## config.mk

```make
export PLATFORM = asap7
export DESIGN_NAME = hazard_ctrl_param_flat
export DESIGN_NICKNAME = d
export VERILOG_FILES = /design/src/rtl/mips_hazard_pkg.sv /design/src/rtl/hazard_ctrl_param_if.sv /design/src/rtl/load_hazard_window.sv /design/src/rtl/hazard_ctrl_param.sv /design/src/flat_wrapper.sv
export SDC_FILE = /design/constraint.sdc
export NUM_CORES = 1
export LEC_CHECK = 0
export BUFFER_PORTS_ARGS = -buffer_cell BUFx2_ASAP7_75t_R
export CAP_MARGIN = 20
export CORE_MARGIN = 1.5
export CORE_UTILIZATION = 50
export CORNER = TC
export CTS_CLUSTER_SIZE = 16
export DETAILED_ROUTE_END_ITERATION = 8
export PLACE_DENSITY = 0.81
export SKIP_LAST_GASP = 1
export SLEW_MARGIN = 20
export SYNTH_ARGS = -nofsm -noshare
export SYNTH_HDL_FRONTEND = slang
export SYNTH_SLANG_ARGS = --single-unit
```

## constraint.sdc

```tcl
# times in ps, capacitances in fF
create_clock -name CLK -period 980 [get_ports CLK]
set_input_delay 49 -clock CLK [delete_from_list [all_inputs] [get_ports CLK]]
set_output_delay 49 -clock CLK [all_outputs]
set_load 0.5 [all_outputs]
```

## src/rtl/mips_hazard_pkg.sv

```systemverilog
// ---------------------------------------------------------------------------
// mips_hazard_pkg
// Shared definitions for the ID-stage hazard/stall controller.
//   state_e   : controller FSM states (2-bit encoding)
//   ADDR_*    : next-PC select mux codes driven on addrSel
// ---------------------------------------------------------------------------
package mips_hazard_pkg;

  typedef enum logic [1:0] {
    S_IDLE   = 2'd0,
    S_J_FL   = 2'd1,
    S_BR_RES = 2'd2,
    S_BR_FL  = 2'd3
  } state_e;

  localparam logic [1:0] ADDR_PC4 = 2'b00;
  localparam logic [1:0] ADDR_JMP = 2'b01;
  localparam logic [1:0] ADDR_BR  = 2'b10;

endpackage

```

## src/rtl/hazard_ctrl_param_if.sv

```systemverilog
// ---------------------------------------------------------------------------
// hazard_ctrl_param_if
// Bundles the pipeline-facing signals of the hazard controller.
//   Inputs to the controller : Jump, Branch, ALUZero, currRs, currRt,
//                              UseShamt, UseImmed, prevRt, memReadX, MemReady
//   Outputs of the controller: PCWrite, IFWrite, Bubble, addrSel, BubbleCnt
// Modports:
//   master : pipeline side (drives decode/EX information, observes controls)
//   slave  : controller side
// ---------------------------------------------------------------------------
interface hazard_ctrl_param_if #(
  parameter int REG_W  = 5,
  parameter int PERF_W = 16
);

  logic              Jump;
  logic              Branch;
  logic              ALUZero;
  logic [REG_W-1:0]  currRs;
  logic [REG_W-1:0]  currRt;
  logic              UseShamt;
  logic              UseImmed;
  logic [REG_W-1:0]  prevRt;
  logic              memReadX;
  logic              MemReady;

  logic              PCWrite;
  logic              IFWrite;
  logic              Bubble;
  logic [1:0]        addrSel;
  logic [PERF_W-1:0] BubbleCnt;

  modport master (
    output Jump, Branch, ALUZero, currRs, currRt, UseShamt, UseImmed,
           prevRt, memReadX, MemReady,
    input  PCWrite, IFWrite, Bubble, addrSel, BubbleCnt
  );

  modport slave (
    input  Jump, Branch, ALUZero, currRs, currRt, UseShamt, UseImmed,
           prevRt, memReadX, MemReady,
    output PCWrite, IFWrite, Bubble, addrSel, BubbleCnt
  );

endinterface

```

## src/rtl/load_hazard_window.sv

```systemverilog
// ---------------------------------------------------------------------------
// load_hazard_window
// Detects load-use hazards between the ID-stage sources and any load that is
// still inside the load-latency window (the load in EX plus LOAD_LAT-1 older
// loads remembered in a small history shift register).
//   clk, reset  : clock and synchronous active-high reset
//   mem_ready   : 0 freezes the history
//   mem_read_x  : EX instruction is a load
//   prev_rt     : EX destination register
//   curr_rs/rt  : ID source registers
//   use_shamt   : ID instruction ignores rs
//   use_immed   : ID instruction ignores rt
//   ld_haz      : a source of the ID instruction waits on a pending load
// ---------------------------------------------------------------------------
module load_hazard_window #(
  parameter int LOAD_LAT = 1,
  parameter int REG_W    = 5
) (
  input  logic             clk,
  input  logic             reset,
  input  logic             mem_ready,
  input  logic             mem_read_x,
  input  logic [REG_W-1:0] prev_rt,
  input  logic [REG_W-1:0] curr_rs,
  input  logic [REG_W-1:0] curr_rt,
  input  logic             use_shamt,
  input  logic             use_immed,
  output logic             ld_haz
);

  // With LOAD_LAT=1 the window is only the EX stage; a single dummy entry is
  // kept so the storage has a legal size, but it is never consulted.
  localparam bit USE_HIST = (LOAD_LAT > 1);
  localparam int HIST_N   = USE_HIST ? LOAD_LAT - 1 : 1;

  logic [HIST_N-1:0] valid_q, valid_d;
  logic [REG_W-1:0]  dst_q [HIST_N];
  logic [REG_W-1:0]  dst_d [HIST_N];
  logic              ex_load;

  // A load into $0 produces nothing to wait for.
  assign ex_load = mem_read_x && (prev_rt != '0);

  function automatic logic src_match(input logic [REG_W-1:0] dst,
                                     input logic [REG_W-1:0] rs,
                                     input logic [REG_W-1:0] rt,
                                     input logic             no_rs,
                                     input logic             no_rt);
    return (!no_rs && (rs == dst)) || (!no_rt && (rt == dst));
  endfunction

  // Entry 0 takes the EX-stage load; older entries age by one slot.
  always_comb begin
    valid_d = valid_q;
    dst_d   = dst_q;
    if (mem_ready) begin
      valid_d[0] = ex_load;
      dst_d[0]   = prev_rt;
      for (int i = 1; i < HIST_N; i++) begin
        valid_d[i] = valid_q[i-1];
        dst_d[i]   = dst_q[i-1];
      end
    end
  end

  always_ff @(posedge clk) begin
    if (reset) begin
      valid_q <= '0;
      for (int i = 0; i < HIST_N; i++) begin
        dst_q[i] <= '0;
      end
    end else begin
      valid_q <= valid_d;
      dst_q   <= dst_d;
    end
  end

  always_comb begin
    ld_haz = ex_load && src_match(prev_rt, curr_rs, curr_rt, use_shamt, use_immed);
    if (USE_HIST) begin
      for (int i = 0; i < HIST_N; i++) begin
        if (valid_q[i] && src_match(dst_q[i], curr_rs, curr_rt, use_shamt, use_immed)) begin
          ld_haz = 1'b1;
        end
      end
    end
  end

endmodule

```

## src/rtl/hazard_ctrl_param.sv

```systemverilog
// ---------------------------------------------------------------------------
// hazard_ctrl_param
// ID-stage hazard/stall controller for the pipelined MIPS core. Stalls on
// load-use hazards, sequences jump and taken-branch redirects with a
// configurable number of flush bubbles, freezes on memory-not-ready and
// counts bubble cycles in a saturating performance counter.
//   CLK    : clock, all state changes on posedge
//   Reset  : synchronous active-high reset
//   bus    : pipeline signals (see hazard_ctrl_param_if), slave side
// ---------------------------------------------------------------------------
module hazard_ctrl_param
  import mips_hazard_pkg::*;
#(
  parameter int REG_W    = 5,
  parameter int LOAD_LAT = 1,
  parameter int BR_FLUSH = 1,
  parameter int J_FLUSH  = 1,
  parameter int PERF_W   = 16
) (
  input  logic                CLK,
  input  logic                Reset,
  hazard_ctrl_param_if.slave  bus
);

  localparam logic [1:0]        J_CNT_INIT  = 2'(J_FLUSH - 1);
  localparam logic [1:0]        BR_CNT_INIT = 2'(BR_FLUSH - 1);
  localparam logic [PERF_W-1:0] PERF_ONE    = PERF_W'(1);

  state_e            state_q, state_d;
  logic [1:0]        cnt_q, cnt_d;
  logic [PERF_W-1:0] bubble_cnt_q, bubble_cnt_d;
  logic              ld_haz;
  logic              pc_write;
  logic              if_write;
  logic              bubble;
  logic [1:0]        addr_sel;

  load_hazard_window #(
    .LOAD_LAT (LOAD_LAT),
    .REG_W    (REG_W)
  ) u_window (
    .clk        (CLK),
    .reset      (Reset),
    .mem_ready  (bus.MemReady),
    .mem_read_x (bus.memReadX),
    .prev_rt    (bus.prevRt),
    .curr_rs    (bus.currRs),
    .curr_rt    (bus.currRt),
    .use_shamt  (bus.UseShamt),
    .use_immed  (bus.UseImmed),
    .ld_haz     (ld_haz)
  );

  // Next state and control outputs. Jump beats a load stall, which beats a
  // branch because the branch compare needs its operands available.
  always_comb begin
    state_d  = state_q;
    cnt_d    = cnt_q;
    pc_write = 1'b1;
    if_write = 1'b1;
    bubble   = 1'b0;
    addr_sel = ADDR_PC4;

    case (state_q)
      S_IDLE: begin
        if (bus.Jump) begin
          if_write = 1'b0;
          addr_sel = ADDR_JMP;
          state_d  = S_J_FL;
          cnt_d    = J_CNT_INIT;
        end else if (ld_haz) begin
          pc_write = 1'b0;
          if_write = 1'b0;
          bubble   = 1'b1;
        end else if (bus.Branch) begin
          pc_write = 1'b0;
          if_write = 1'b0;
          state_d  = S_BR_RES;
        end
      end
      S_BR_RES: begin
        if (bus.ALUZero) begin
          if_write = 1'b0;
          bubble   = 1'b1;
          addr_sel = ADDR_BR;
          state_d  = S_BR_FL;
          cnt_d    = BR_CNT_INIT;
        end else begin
          state_d = S_IDLE;
        end
      end
      S_J_FL, S_BR_FL: begin
        bubble = 1'b1;
        if (cnt_q == 2'd0) begin
          state_d = S_IDLE;
        end else begin
          cnt_d = cnt_q - 2'd1;
        end
      end
      default: state_d = S_IDLE;
    endcase

    // Memory not ready freezes the whole front end and all controller state.
    if (!bus.MemReady) begin
      pc_write = 1'b0;
      if_write = 1'b0;
      bubble   = 1'b0;
      addr_sel = ADDR_PC4;
      state_d  = state_q;
      cnt_d    = cnt_q;
    end
  end

  // Bubble is already forced low while frozen, so it alone gates counting.
  always_comb begin
    bubble_cnt_d = bubble_cnt_q;
    if (bubble && (bubble_cnt_q != '1)) begin
      bubble_cnt_d = bubble_cnt_q + PERF_ONE;
    end
  end

  always_ff @(posedge CLK) begin
    if (Reset) begin
      state_q      <= S_IDLE;
      cnt_q        <= 2'd0;
      bubble_cnt_q <= '0;
    end else begin
      state_q      <= state_d;
      cnt_q        <= cnt_d;
      bubble_cnt_q <= bubble_cnt_d;
    end
  end

  assign bus.PCWrite   = pc_write;
  assign bus.IFWrite   = if_write;
  assign bus.Bubble    = bubble;
  assign bus.addrSel   = addr_sel;
  assign bus.BubbleCnt = bubble_cnt_q;

endmodule

```

## src/flat_wrapper.sv

```systemverilog
// flat-port wrapper written by rule: the top's interface ports become plain ports
module hazard_ctrl_param_flat import mips_hazard_pkg::*;
#(
  parameter int REG_W    = 5,
  parameter int LOAD_LAT = 1,
  parameter int BR_FLUSH = 1,
  parameter int J_FLUSH  = 1,
  parameter int PERF_W   = 16
)
  (CLK, Reset, bus_Jump, bus_Branch, bus_ALUZero, bus_currRs, bus_currRt, bus_UseShamt, bus_UseImmed, bus_prevRt, bus_memReadX, bus_MemReady, bus_PCWrite, bus_IFWrite, bus_Bubble, bus_addrSel, bus_BubbleCnt);
  hazard_ctrl_param_if #(.REG_W(REG_W), .PERF_W(PERF_W)) bus_i ();
  input  logic CLK;
  input  logic Reset;
  input wire logic [$bits(bus_i.Jump)-1:0] bus_Jump;
  input wire logic [$bits(bus_i.Branch)-1:0] bus_Branch;
  input wire logic [$bits(bus_i.ALUZero)-1:0] bus_ALUZero;
  input wire logic [$bits(bus_i.currRs)-1:0] bus_currRs;
  input wire logic [$bits(bus_i.currRt)-1:0] bus_currRt;
  input wire logic [$bits(bus_i.UseShamt)-1:0] bus_UseShamt;
  input wire logic [$bits(bus_i.UseImmed)-1:0] bus_UseImmed;
  input wire logic [$bits(bus_i.prevRt)-1:0] bus_prevRt;
  input wire logic [$bits(bus_i.memReadX)-1:0] bus_memReadX;
  input wire logic [$bits(bus_i.MemReady)-1:0] bus_MemReady;
  output wire logic [$bits(bus_i.PCWrite)-1:0] bus_PCWrite;
  output wire logic [$bits(bus_i.IFWrite)-1:0] bus_IFWrite;
  output wire logic [$bits(bus_i.Bubble)-1:0] bus_Bubble;
  output wire logic [$bits(bus_i.addrSel)-1:0] bus_addrSel;
  output wire logic [$bits(bus_i.BubbleCnt)-1:0] bus_BubbleCnt;
  assign bus_i.Jump = bus_Jump;
  assign bus_i.Branch = bus_Branch;
  assign bus_i.ALUZero = bus_ALUZero;
  assign bus_i.currRs = bus_currRs;
  assign bus_i.currRt = bus_currRt;
  assign bus_i.UseShamt = bus_UseShamt;
  assign bus_i.UseImmed = bus_UseImmed;
  assign bus_i.prevRt = bus_prevRt;
  assign bus_i.memReadX = bus_memReadX;
  assign bus_i.MemReady = bus_MemReady;
  assign bus_PCWrite = bus_i.PCWrite;
  assign bus_IFWrite = bus_i.IFWrite;
  assign bus_Bubble = bus_i.Bubble;
  assign bus_addrSel = bus_i.addrSel;
  assign bus_BubbleCnt = bus_i.BubbleCnt;
  hazard_ctrl_param #(.REG_W(REG_W), .LOAD_LAT(LOAD_LAT), .BR_FLUSH(BR_FLUSH), .J_FLUSH(J_FLUSH), .PERF_W(PERF_W)) u_core (.CLK(CLK), .Reset(Reset), .bus(bus_i));
endmodule
```

==> out/summary.txt, run 1 <==
Peak VDD IR: 0.719 mV
Routed WL: 367 microns
worst r2r dst: u_core.bus.BubbleCnt[14]
# setup viols final: 0
critical setup path kind: reg -> reg
post-synthesis compound-gate area fraction: 16.6%
RSZ-0062 raised after global routing: false
starting density of the core: 51.9%
synth unique cells: 25
Final Max Slew Viols: 0
Pwr Total: 46.3 uW
DRT Pass-1 Iters: 2
cell repeated most along the worst path: OR4x1
crit-path max FO: 27
startpoint types: register
Syn Nets: 183
Max clock buf depth: 2
clock slew at reported path FFs: 35 ps
slew at the pin closest to its max-slew limit: 121 ps
gr usage total: 5.65%
die width: 9.11 microns
commonest non-fill, non-tap cell in the layout: BUFx2
reg-to-reg startpoint: u_core.bus.BubbleCnt[0]
Post-CTS Setup Repair Bufs: 0
H-Tree Depth: 1
hold_buf cts: 0
first-pass GRT wire length: 600 microns
drt wl/cell: 1.49 microns
PwrDens: 2040 nW/um^2
TritonCTS Buffers: 3
#FFs+latches synth: 20
CP Data Arrival Time: 400 ps
io pins: 45
CP Cell Sequence: OR4x1 -> OR2x6 -> OR4x1 -> OA211x2 -> NAND3x1 -> AND3x2
max cap viols: 0
CTS tree: built
M4 wire length: 48 microns
crit path capture type: register
final net count: 227
CP Capture Point: u_core.bus.BubbleCnt[14]
vias: 1420
placeable core region: 35.9 sq um
total clock sinks: 20
largest net degree at the start of global routing: 28
crit-path max cell delay: 75 ps
Adder-Cell Fraction of Synth Area: 0%
Die Ht: 9.11 microns
sequential share of the synthesized area: 31.2%
Clock Skew: 4.17 ps
initial drt markers: 20
Worst R2R Path Depth: 6
Crit-path slowest cell: OA211x2
largest family of logic cells by synthesized area: simple AND/OR/NAND/NOR gates
Mapped Cells: 159
Worst EP required: 1015 ps
xor-xnor portion of the synthesized cell area: 9.45%
Syn-to-layout area delta: 21.7%
simple-gate share of the synthesized area: 31.3%
CP bufs+invs: 0
Resized Gates After CTS: 0
post-route ant nets: 0
Row Count: 22
Vias/cell: 5.77
TNS Setup: 0 ps
CTS root buf: BUFx2
Worst setup startpoint: u_core.bus.BubbleCnt[0]
GPL Wtd Cong: 0.515
Warnings, synthesis: 1
Post-Synthesis Cell Area: 18.7 sq um
n_diodes: 0
M3 routed WL: 179 microns
outcome: completed
DRT M2 WL: 124 microns
headroom to the max-slew limit: 62.2%
die area: 83.0 sq um
Leakage: 20.3 nW
Hold Path Class: in -> reg
Mean Syn Cell Area: 0.117 sq um
Worst path depth: 6
worst skew pair latency: 47 ps
most frequent cells in the layout: 47 x BUFx2, 31 x INVx1, 20 x DFFHQNx1
GRT overflow: 0
PortBufs: 44
Filler Cells Inserted: 205
Tcrit/Tclk final: 37.3%
minimum clock period: 365 ps
CP delay by family, top: simple AND/OR/NAND/NOR gates
vias in the first global route: 1453
Register-to-Register Setup Slack: 615 ps
fraction of layout cells with a size suffix above 1: 41.1%
dpl hpwl: 310 microns
drc violations: 0
final hold vios: 0
f_max: 2.74 GHz
## power by group
| group | internal (mW) | switching [mW] |
|---|---|---|
| registers | 0.0243 | 0.000475 |
| logic | 0.00502 | 0.00392 |
| clock network | 0.00503 | 0.00753 |
## cells in the mapped netlist, drive strengths merged
library cell	number	share of area [%]
NOR2	9	4.2
AO221	1	0.78
AOI21	5	3.1
DFFHQN	20	31
OR5	2	1.3
OR2	1	0.94
AND2	5	2.3
OR4	4	2.3
XOR2	1	0.86
AND4	6	3.3
XNOR2	10	8.6
AO32	1	0.70
OA211	2	1.3
NAND3	1	0.86
BUF	5	4.1
NAND2	14	6.6
AO21	16	7.5
INV	31	7.3
OA21	6	3.3
AND3	14	7.2
OR3	5	2.3
## metrics by stage
| stage | instances | setup WS, ps | hold slack (ps) | instance area (sq um) | util, % |
|---|---|---|---|---|---|
| after floorplan | 159 | 660 | 43.7 | 18.7 | - |
| after CTS | 246 | 620 | 12.8 | 22.7 | 63.2 |
| after global placement | 242 | 626 | 57.3 | 22.4 | 62.3 |
| after detailed placement | 242 | 624 | 58.0 | 22.4 | 62.3 |
| final | 246 | 615 | 12.7 | 22.7 | 63.2 |
| after global routing | 246 | 609 | 11.6 | 22.7 | 63.2 |
## cells by family after synthesis
kind of cell    count (synthesis)
simple gates                   61
xor+xnor                       11
compound gates                 31
flops                          20
buf+inv                        36
## final cells by class
cell class                      instances  area, sq um  share of cell area [%]
Clock buffer                            4        0.335                    1.48
Inverter                               31         1.36                    5.97
Multi-Input combinational cell        103         10.7                    47.1
Sequential cell                        20         5.83                    25.7
Tap cell                               44         1.28                    5.65
Timing Repair Buffer                   44         3.21                    14.1
## layer usage
metal  vias up  part of all wire [%]  global-route usage, %
M1         609                     -                      -
M2         714                    34                   9.60
M3          78                    49                   11.9
M4          19                    13                   3.78
M5           0                   4.1                   2.23
M6           0                     0                      0
M7           -                     0                      0
## flip-flops by register name, indices dropped and copies added, names as in the netlist
register	flops
u_core.cnt_q	2
u_core.bus.BubbleCnt	16
u_core.state_q	2
## worst reg2reg max path, delay by kind of cell (launching register included)
kind	cells	stage delay (ps)
and+or+nand+nor	5	204
AOI/OAI and AO/OA	1	75
DFF	1	74
## how the worst min path moves through the flow
stage / cells after the start / start / endpoint
finish: 2 / Reset / u_core.bus.BubbleCnt[15]
global route: 2 / Reset / u_core.bus.BubbleCnt[15]
CTS: 2 / Reset / u_core.bus.BubbleCnt[15]
detailed placement: 1 / u_core.bus.BubbleCnt[15] / u_core.bus.BubbleCnt[15]
global placement: 1 / u_core.bus.BubbleCnt[15] / u_core.bus.BubbleCnt[15]
floorplan: 1 / Reset / u_core.bus.BubbleCnt[15]
No activity file was read; power rests on OpenSTA's default activity.
==> inputs of run 2 (changes only) <==
- clock period: 980 -> 370 ps (I/O delays scaled with it)
==> out/summary.txt, run 2 (synthesized netlist as in run 1, its figures left out) <==
crit path capture type: register
minimum clock period: 333 ps
Tcrit/Tclk final: 90.1%
commonest non-fill, non-tap cell in the layout: BUFx2
drt wl/cell: 1.50 microns
f_max: 3.00 GHz
gr usage total: 5.79%
final net count: 231
CP Cell Sequence: OR4x1 -> OR2x6 -> OR4x1 -> OA211x2 -> BUFx6f -> NAND2x1 -> AND3x2
M4 wire length: 47 microns
Syn-to-layout area delta: 23.8%
DP Area: 22.6 sq um
max cap viols: 0
Post-CTS Setup Repair Bufs: 0
slew at the pin closest to its max-slew limit: 111 ps
CP Data Arrival Time: 371 ps
crit-path max FO: 20
DRT M2 WL: 133 microns
Crit-path slowest cell: DFFHQNx1
dpl hpwl: 316 microns
PortBufs: 44
starting density of the core: 51.9%
max reg flops: 16
cell repeated most along the worst path: OR4x1
CTS root buf: BUFx2
RSZ-0062 raised after global routing: false
Routed WL: 374 microns
outcome: completed
die area: 83.0 sq um
Worst EP required: 408 ps
PwrDens: 5370 nW/um^2
largest net degree at the start of global routing: 21
GPL Wtd Cong: 0.502
Final Cell Area: 23.1 sq um
Clock Skew: 4.34 ps
drc violations: 0
total clock sinks: 20
clock slew at reported path FFs: 34 ps
H-Tree Depth: 1
post-route ant nets: 0
critical setup path kind: reg -> reg
worst skew pair latency: 48 ps
DRT Pass-1 Iters: 2
n_diodes: 0
first-pass GRT wire length: 605 microns
TritonCTS Buffers: 3
M3 routed WL: 179 microns
fraction of layout cells with a size suffix above 1: 42.2%
Resized Gates After CTS: 0
most frequent cells in the layout: 49 x BUFx2, 31 x INVx1, 20 x DFFHQNx1
Final Max Slew Viols: 0
Leakage: 20.9 nW
Die Ht: 9.11 microns
Peak VDD IR: 1.62 mV
placeable core region: 35.9 sq um
die width: 9.11 microns
startpoint types: register
GRT overflow: 0
final hold vios: 0
Hold Path Class: in -> reg
Row Count: 22
TNS Setup: 0 ps
vias in the first global route: 1458
Max clock buf depth: 2
CTS tree: built
headroom to the max-slew limit: 65.3%
vias: 1471
# setup viols final: 0
crit-path max cell delay: 69 ps
io pins: 45
initial drt markers: 28
Pwr Total: 124 uW
Vias/cell: 5.88
Filler Cells Inserted: 195
==> run 2: cell count changes in the layout (fill, tap and decap cells not counted), sizes merged <==
cell  delta
BUF      +4
==> run 2: layer usage <==
metal  global-route usage [%]  part of all wire, %
M4                       3.78                   13
M3                       11.6                   48
M7                          0                    0
M6                          0                    0
M5                       2.17                  3.7
M2                       10.8                   36
==> run 2: final timing paths <==
kind | depth (start not counted) | endpoint | startpoint | slack [ps]
worst max register to register | 7 | u_core.bus.BubbleCnt[10] | u_core.bus.BubbleCnt[1] | 37
worst min-delay path | 3 | u_core.state_q[1] | bus_Branch | 7
worst max-delay path | 7 | u_core.bus.BubbleCnt[10] | u_core.bus.BubbleCnt[1] | 37
worst min register to register | 1 | u_core.bus.BubbleCnt[15] | u_core.bus.BubbleCnt[15] | 57
==> run 2: repair_timing <==
| item | 4_1_cts | 5_1_grt |
|---|---|---|
| hold buffers | 2 | 0 |
| hold endpoints to repair | 4 | 0 |
| setup endpoints to repair | 0 | 0 |
==> run 2: report_power, final <==
group / internal, mW / switching, mW
registers: 0.0644 / 0.00104
logic: 0.0142 / 0.0109
clock network: 0.0133 / 0.0201
total: 0.0919 / 0.0320
==> run 2: metrics by stage <==
step | std cells | setup WS (ps) | utilization, % | hold WS [ps]
global placement | 244 | 43.4 | 62.9 | 38.9
global route | 250 | 28.6 | 64.3 | 4.19
CTS | 250 | 39.8 | 64.3 | 5.87
finish | 250 | 36.8 | 64.3 | 6.77
detailed placement | 244 | 39.6 | 62.9 | 39.6
floorplan | 159 | 49.9 | - | 13.2
==> run 2: critical path, delay by kind of cell (launching register included) <==
kind / cells / cell delay, ps
AO/OA/AOI/OAI: 1 / 50
buffers and inverters: 1 / 34
flip-flops: 1 / 69
AND/OR/NAND/NOR: 5 / 167
==> run 2: area by class of cell <==
cell class / count / area, sq um / area share [%]
Sequential cell: 20 / 5.83 / 25.3
Multi-Input combinational cell: 103 / 10.7 / 46.3
Inverter: 31 / 1.36 / 5.87
Clock buffer: 4 / 0.335 / 1.45
Tap cell: 44 / 1.28 / 5.56
Timing Repair Buffer: 48 / 3.59 / 15.5
